==> config.mk <==
export PLATFORM = asap7
export DESIGN_NAME = out_sig_reducer
export DESIGN_NICKNAME = d
export VERILOG_FILES = /design/src/rtl/out_sig_reducer.sv
export SDC_FILE = /design/constraint.sdc
export NUM_CORES = 1
export LEC_CHECK = 0
export BUFFER_PORTS_ARGS = -buffer_cell BUFx2_ASAP7_75t_R
export CORE_AREA = 1.5 1.5 11.2 11.4
export CORNER = TC
export DETAILED_ROUTE_END_ITERATION = 6
export DIE_AREA = 0 0 12.7 12.9
export PLACE_DENSITY = 0.95
export SYNTH_ARGS = -nofsm -noshare
export SYNTH_HDL_FRONTEND = slang
export SYNTH_SLANG_ARGS = --single-unit
==> constraint.sdc <==
# times in ps, capacitances in fF
create_clock -name ap_clk -period 790 [get_ports ap_clk]
set_clock_uncertainty 20 [all_clocks]
set_input_delay 158 -clock ap_clk [delete_from_list [all_inputs] [get_ports ap_clk]]
set_output_delay 158 -clock ap_clk [all_outputs]
set_load 1 [all_outputs]
==> src/rtl/out_sig_reducer.sv <==
// out_sig_reducer: folds NUM_CH kernel streams into a narrow XOR digest
// and keeps a per-run signature, beat count and start/done/drain FSM.
module out_sig_reducer #(
  parameter int  NUM_CH     = 2,
  parameter int  DIN_WIDTH  = 32,
  parameter int  MID_WIDTH  = 8,
  parameter int  DOUT_WIDTH = 4,
  parameter int  SIG_WIDTH  = 16,
  parameter int  CNT_WIDTH  = 16,
  localparam int PIPE_LAT   = 3
) (
  input  logic                        ap_clk,
  input  logic                        ap_rst,
  input  logic                        ap_start,
  input  logic                        ap_done,
  input  logic [NUM_CH*DIN_WIDTH-1:0] ch_din,
  input  logic [NUM_CH-1:0]           ch_write,
  output logic [DOUT_WIDTH-1:0]       data_out,
  output logic                        data_valid,
  output logic [SIG_WIDTH-1:0]        signature,
  output logic [CNT_WIDTH-1:0]        beat_count,
  output logic                        sig_valid,
  output logic                        busy
);

  localparam int NSL1 = DIN_WIDTH / MID_WIDTH;
  localparam int NSL2 = MID_WIDTH / DOUT_WIDTH;
  localparam int DCW  = $clog2(PIPE_LAT + 1);

  typedef enum logic [1:0] {
    S_IDLE,
    S_RUN,
    S_DRAIN,
    S_DONE
  } state_t;

  logic [NUM_CH-1:0][MID_WIDTH-1:0] w_fold1;
  logic [NUM_CH-1:0][MID_WIDTH-1:0] r_fold1;
  logic [NUM_CH-1:0]                r_v1;
  logic [MID_WIDTH-1:0]             w_fold2;
  logic [MID_WIDTH-1:0]             r_fold2;
  logic                             r_v2;
  logic [DOUT_WIDTH-1:0]            w_dout;
  logic [DOUT_WIDTH-1:0]            r_data_out;
  logic                             r_data_valid;

  state_t                           r_state;
  state_t                           w_next;
  logic [DCW-1:0]                   r_drain_cnt;
  logic [DCW-1:0]                   w_drain_nxt;
  logic                             w_clear;
  logic                             w_acc;
  logic [SIG_WIDTH-1:0]             r_sig;
  logic [SIG_WIDTH-1:0]             w_dext;
  logic [CNT_WIDTH-1:0]             r_cnt;
  logic                             r_sig_valid;
  logic                             r_busy;

  // Per-channel fold of the wide word down to MID_WIDTH.
  always_comb begin
    w_fold1 = '0;
    for (int k = 0; k < NUM_CH; k++) begin
      for (int s = 0; s < NSL1; s++) begin
        w_fold1[k] = w_fold1[k]
          ^ ch_din[k*DIN_WIDTH + s*MID_WIDTH +: MID_WIDTH];
      end
    end
  end

  // Combine only the channels that were written this beat.
  always_comb begin
    w_fold2 = '0;
    for (int k = 0; k < NUM_CH; k++) begin
      if (r_v1[k]) begin
        w_fold2 = w_fold2 ^ r_fold1[k];
      end
    end
  end

  // Final fold down to the pin width.
  always_comb begin
    w_dout = '0;
    for (int s = 0; s < NSL2; s++) begin
      w_dout = w_dout ^ r_fold2[s*DOUT_WIDTH +: DOUT_WIDTH];
    end
  end

  // Three-stage fold pipeline; data_out is forced to 0 on idle beats.
  always_ff @(posedge ap_clk or posedge ap_rst) begin
    if (ap_rst) begin
      r_fold1      <= '0;
      r_v1         <= '0;
      r_fold2      <= '0;
      r_v2         <= 1'b0;
      r_data_out   <= '0;
      r_data_valid <= 1'b0;
    end else begin
      r_fold1      <= w_fold1;
      r_v1         <= ch_write;
      r_fold2      <= w_fold2;
      r_v2         <= |r_v1;
      r_data_out   <= r_v2 ? w_dout : '0;
      r_data_valid <= r_v2;
    end
  end

  // FSM next state; DRAIN covers the beats still inside the pipeline.
  always_comb begin
    w_next      = r_state;
    w_drain_nxt = r_drain_cnt;
    w_clear     = 1'b0;
    unique case (r_state)
      S_IDLE: begin
        if (ap_start) begin
          w_clear = 1'b1;
          w_next  = S_RUN;
        end
      end
      S_RUN: begin
        if (ap_done) begin
          w_drain_nxt = DCW'(PIPE_LAT);
          w_next      = S_DRAIN;
        end
      end
      S_DRAIN: begin
        w_drain_nxt = r_drain_cnt - DCW'(1);
        if (w_drain_nxt == '0) begin
          w_next = S_DONE;
        end
      end
      S_DONE: begin
        if (ap_start) begin
          w_clear = 1'b1;
          w_next  = S_RUN;
        end
      end
      default: w_next = S_IDLE;
    endcase
  end

  // FSM state plus registered status flags derived from the next state.
  always_ff @(posedge ap_clk or posedge ap_rst) begin
    if (ap_rst) begin
      r_state     <= S_IDLE;
      r_drain_cnt <= '0;
      r_busy      <= 1'b0;
      r_sig_valid <= 1'b0;
    end else begin
      r_state     <= w_next;
      r_drain_cnt <= w_drain_nxt;
      r_busy      <= (w_next == S_RUN) || (w_next == S_DRAIN);
      r_sig_valid <= (w_next == S_DONE);
    end
  end

  // Accumulate only while a run is live and a beat is on the pins.
  always_comb begin
    w_acc  = ((r_state == S_RUN) || (r_state == S_DRAIN))
             && r_data_valid;
    w_dext = '0;
    w_dext[DOUT_WIDTH-1:0] = r_data_out;
  end

  // Signature and saturating beat counter; a clear beats a same-cycle beat.
  always_ff @(posedge ap_clk or posedge ap_rst) begin
    if (ap_rst) begin
      r_sig <= '0;
      r_cnt <= '0;
    end else if (w_clear) begin
      r_sig <= '0;
      r_cnt <= '0;
    end else if (w_acc) begin
      r_sig <= {r_sig[SIG_WIDTH-2:0], r_sig[SIG_WIDTH-1]} ^ w_dext;
      if (r_cnt != '1) begin
        r_cnt <= r_cnt + CNT_WIDTH'(1);
      end
    end
  end

  assign data_out   = r_data_out;
  assign data_valid = r_data_valid;
  assign signature  = r_sig;
  assign beat_count = r_cnt;
  assign sig_valid  = r_sig_valid;
  assign busy       = r_busy;

endmodule

---- Yosys cells after proc, flatten, opt, wreduce, memory -nomap -nowiden ----
Cells that the tools add are included.
storage, ports and cells
  logic and storage cells ................. 60
  input port bits ......................... 70
  output and inout port bits .............. 39
  register bits ........................... 70
cells by class
  muxes and demuxes ....................... 16
  equality and inequality tests ........... 8
  bitwise operators ....................... 9
  reductions and logical operators ........ 12
  add/subtract/negate cells ............... 2
operators by type and width
  kind                                                                   number
  16-bit two-way mux                                                     5
  8-bit XOR                                                              7
  16-bit by 1-bit adder with 16-bit output, second input constant        1
  8-bit two-way mux                                                      2
  16-bit != test, second input constant                                  1
  16-bit by 4-bit XOR with 16-bit output                                 1
  2-bit equality test, second input constant                             4
  2-bit two-way mux                                                      4
  2-bit case mux with 3 select lines                                     1
  2-bit nonzero test                                                     3
  2-bit by 1-bit equality test with 1-bit output, second input constant  2
  2-bit logical NOT                                                      2
  4-bit two-way mux                                                      1
  2-bit case mux with 2 select lines                                     1
  2-bit AND reduction                                                    2
  2-bit OR reduction                                                     2
  4-bit XOR                                                              1
  1-bit logical OR                                                       2
  1-bit two-way mux                                                      2
  2-bit != test, second input constant                                   1
  2-bit by 1-bit subtractor with 2-bit output, second input constant     1
  1-bit logical AND                                                      1

---- Logic depth before layout (Yosys ltp) ----
  depth in word-level cells ............... 6
  mapped depth ............................ 7
  gate-level depth less buffers ........... 5

---- Least setup slack after synthesis ----
Ideal clock, no wire load.
  path kind ............................... flip-flop to flip-flop
  start point ............................. register r_cnt[0], in the netlist beat_count[0]
  end point ............................... register r_cnt[9], in the netlist beat_count[9]
  stages on the path, launching flop included .. 8
  path slack .............................. 463.7 ps
  setup time .............................. 21.6 ps
  data required time ...................... 748.4 ps
  data arrival time ....................... 284.7 ps
  cells stage by stage .................... DFFASRHQNx1 OR5x1 OR4x1 BUFx6f OA22x2 BUFx6f AO21x1 NAND2x1
on the way
  word-level cells in the longest chain between the ends .. 4
  elaborated cells on any way between the ends .. 7
  those cells by class .................... add/sub: 1; eq/ne: 1; mux: 3; reduce/logical: 2
ends and longest elaborated chain
  element                                   RTL line  source
  start, declared                           55        logic [CNT_WIDTH-1:0] r_cnt;
  start signal, assigned                    175       r_cnt <= r_cnt + CNT_WIDTH'(1);
  16-bit by 1-bit adder with 16-bit output  175
  16-bit two-way mux                        174       if (r_cnt != '1) begin
  16-bit two-way mux                        172       end else if (w_acc) begin
  16-bit two-way mux                        169       end else if (w_clear) begin
Parallel ways exist; a longest one is shown, timed or not. The select of a mux whose other input is x is not followed.
A chain may end at the register's enable or synchronous reset.

---- Worst setup path in the final report ----
  start point ............................. register r_cnt[0], in the netlist beat_count[0]
  end point ............................... output beat_count[0]
RTL lines
  element        RTL line  source
  end, declared  21        output logic [CNT_WIDTH-1:0] beat_count,
No word-level cell between the ends.

==> results.sh <==
export IMPL_clk_latency_ps=62
export IMPL_synth_warnings=1
export IMPL_grt_busiest_layer="M3"
export IMPL_wire_per_inst_um=1.66
export IMPL_critPathRequiredTime_ps=612
export IMPL_seq_area_um2=26.5
export IMPL_first_pass_iters=2
export IMPL_rsz0062_at_grt="no"
export IMPL_setup_slack_ps=412
export IMPL_yosysTopAreaCell="DFFASRHQNx1"
export IMPL_synthAdderAreaFrac_pct=0
export IMPL_fill_cells=442
export IMPL_gr_total_overflow=0
export IMPL_gr_usage_m3_pct=15.7
export IMPL_cts_hold_buf=0
export IMPL_start_util_pct=55.8
export IMPL_finalHoldViolations=0
export IMPL_synth_xor_area_share_pct=20.5
export IMPL_synth_comb_area_leader="XOR/XNOR gates"
export IMPL_antenna_left=0
export IMPL_critPathArrivalTime_ps=200
export IMPL_via_per_inst=5.87
export IMPL_std_cell_rows=36
export IMPL_wirelength_um=942
export IMPL_final_instance_count_excl_fill=568
export IMPL_async_flop_share_pct=100
export IMPL_critPathCaptureType="primary output"
export IMPL_ir_worst_vdd_mv=1.80
export IMPL_m4_usage_pct=5.03
export IMPL_ys_ff_latch=70
export IMPL_hold_class="flop to flop"
export IMPL_placed_area_um2=64.6
export IMPL_ctsResizeCount=0
export IMPL_clkTransAtPathRegs_ps=34
export IMPL_tightest_slew_ps=206
export IMPL_min_period_over_period_pct=47.8
export IMPL_grt_use_total_pct=7.23
export IMPL_nNetsFinal=561
export IMPL_synth_area_leaders="DFFASRHQNx1, XNOR2x2, XOR2x2, AO22x1, INVx1"
export IMPL_syn_area_per_cell_um2=0.168
export IMPL_min_period_ps=378
export IMPL_clock_sinks=70
export IMPL_drtIter0Drc=86
export IMPL_cts_made_buffers=9
export IMPL_dp_cells=552
export IMPL_htree_levels=3
export IMPL_die_area_um2=164
export IMPL_drv_slew=0
export IMPL_postCtsSetupRepairBufs=0
export IMPL_dp_hpwl_um=793
export IMPL_gp_congestion=0.530
export IMPL_netlist_area_um2=52.4
export IMPL_synth_compound_area_share_pct=11.4
export IMPL_setup_viol=0
export IMPL_yosysSeqAreaShare_pct=50.6
export IMPL_die_h_um=12.9
export IMPL_cp_cell_sequence="INVx1, BUFx2"
export IMPL_synthToLayoutAreaGrowth_pct=26.7
export IMPL_grt_max_degree=71
export IMPL_grt_pass1_wl_um=1550
export IMPL_yosys_area_top_type_share_pct=50.6
export IMPL_antenna_cells=0
export IMPL_vias=3335
export IMPL_clockBufferDepth=2
export IMPL_critical_path_class="flop to primary output"
export IMPL_fp_coreArea_um2=94.0
export IMPL_port_buffers=108
export IMPL_rrSetupSlack_ps=437
export IMPL_cts_tree="built"
export IMPL_status="complete, no violations"
export IMPL_maxCapViolCount=0
export IMPL_ys_top_cells_by_count="DFFASRHQNx1, INVx1, XNOR2x2"
export IMPL_synth_distinct_cells=28
export IMPL_cp_start_kind="flop"
export IMPL_cts_root_buf="BUFx2"
export IMPL_drc=0
export IMPL_ios=109
export IMPL_yosys_most_used_dff="DFFASRHQNx1"
export IMPL_slew_headroom_pct=35.5
export IMPL_powerDensity_nw_per_um2=5490
export IMPL_worst_path_max_fanout=6
export IMPL_synth_most_common_cell="DFFASRHQNx1"
export IMPL_synthSimpleGateAreaFrac_pct=12.0
export IMPL_place_ws_ps=412
export IMPL_syn_inst=312
export IMPL_power_total_uw=365
export IMPL_layout_drive_gt1_share_pct=44.2
export IMPL_power_leakage_uw=0.0432
export IMPL_tns_ps=0
export IMPL_die_width_um=12.7
export IMPL_clock_fmax_ghz=2.65
export IMPL_final_area_um2=66.4
export IMPL_crit_path_top_delay_cell="DFFASRHQNx1"
export IMPL_critPathMaxStageDelay_ps=85
export IMPL_use_m2_pct=12.7
export IMPL_multi_input_area_um2=23.0
export IMPL_grt_pass1_vias=3409
[flip-flops by register name, summed over array words and instances (netlist names)]
name	cells
beat_count	16
r_fold1	16
signature	16
r_fold2	8
data_out	4
r_drain_cnt	2
r_state	2
r_v1	2
busy	1
data_valid	1
r_v2	1
sig_valid	1
[logic make-up after synthesis]
logic type      Yosys count
simple gates             69
other cells               1
xor+xnor                 67
buf+inv                  54
compound gates           51
flops                    70
[cells in the final DEF, fill, tap and decap left out]
cell,instances
TIEHIx1,70
INVx2,1
BUFx8,3
OR2x2,12
AO21x1,12
NAND2x1,7
INVx4,1
AND2x2,8
AOI21x1,6
AO22x2,1
NOR2x1,14
AOI22x1,1
BUFx2,118
AO22x1,16
DFFASRHQNx1,70
XNOR2x2,42
AND4x1,4
OR4x1,6
INVx1,43
OAI22x1,3
BUFx3,1
OA21x2,2
XOR2x2,25
OA211x2,1
AO32x1,1
OAI21x1,7
BUFx10,2
AND3x1,4
OR5x1,2
AND2x4,1
OA22x2,1
OR3x1,11
[stage by stage]
stage | hold slack [ps] | util, %
2_1_floorplan | 33.4 | -
6_report | 28.7 | 70.6
3_5_place_dp | 37.1 | 68.8
4_1_cts | 29.8 | 70.6
5_1_grt | 31.3 | 70.6
3_3_place_gp | 35.8 | 68.8
[power by group]
part | leakage (µW) | internal (µW) | switching, µW | total [µW]
clock | 0.00211 | 36.3 | 34.4 | 70.8
combinational | 0.0296 | 78.7 | 77.8 | 157
sequential | 0.0115 | 120 | 17.3 | 137
total | 0.0432 | 235 | 130 | 365
[worst max-delay path: cells and delay by family, from the launching register on]
family / cells / cell delay, ps
buf+inv: 2 / 52
flops: 1 / 85
[layer usage]
layer	routed length [µm]	part of all wire, %	vias to the layer above
M7	0	0	-
M6	0	0	0
M5	23	2.4	0
M4	154	16	34
M3	477	51	239
M2	286	30	1773
M1	-	-	1289
[final cells by class]
class                      instances  area share, %
inverter                          44           2.92
tie                               70           4.61
timing repair buffer             109           12.0
clock buffer                      15           2.50
sequential                        70           40.0
multi-input combinational        187           34.7
tap                               72           3.16
clock inverter                     1          0.132
[final timing paths]
path / start / endpoint / depth (start not counted)
setup reg to reg: beat_count[0] / beat_count[10] / 5
max in group asynchronous: ap_rst / signature[3] / 3
min in group asynchronous: ap_rst / r_fold1[4] / 3
hold reg to reg: r_v2 / data_valid / 1
setup / recovery: beat_count[0] / beat_count[0] / 2
hold / removal: r_v2 / data_valid / 1
(Power assumes the default switching activity.)
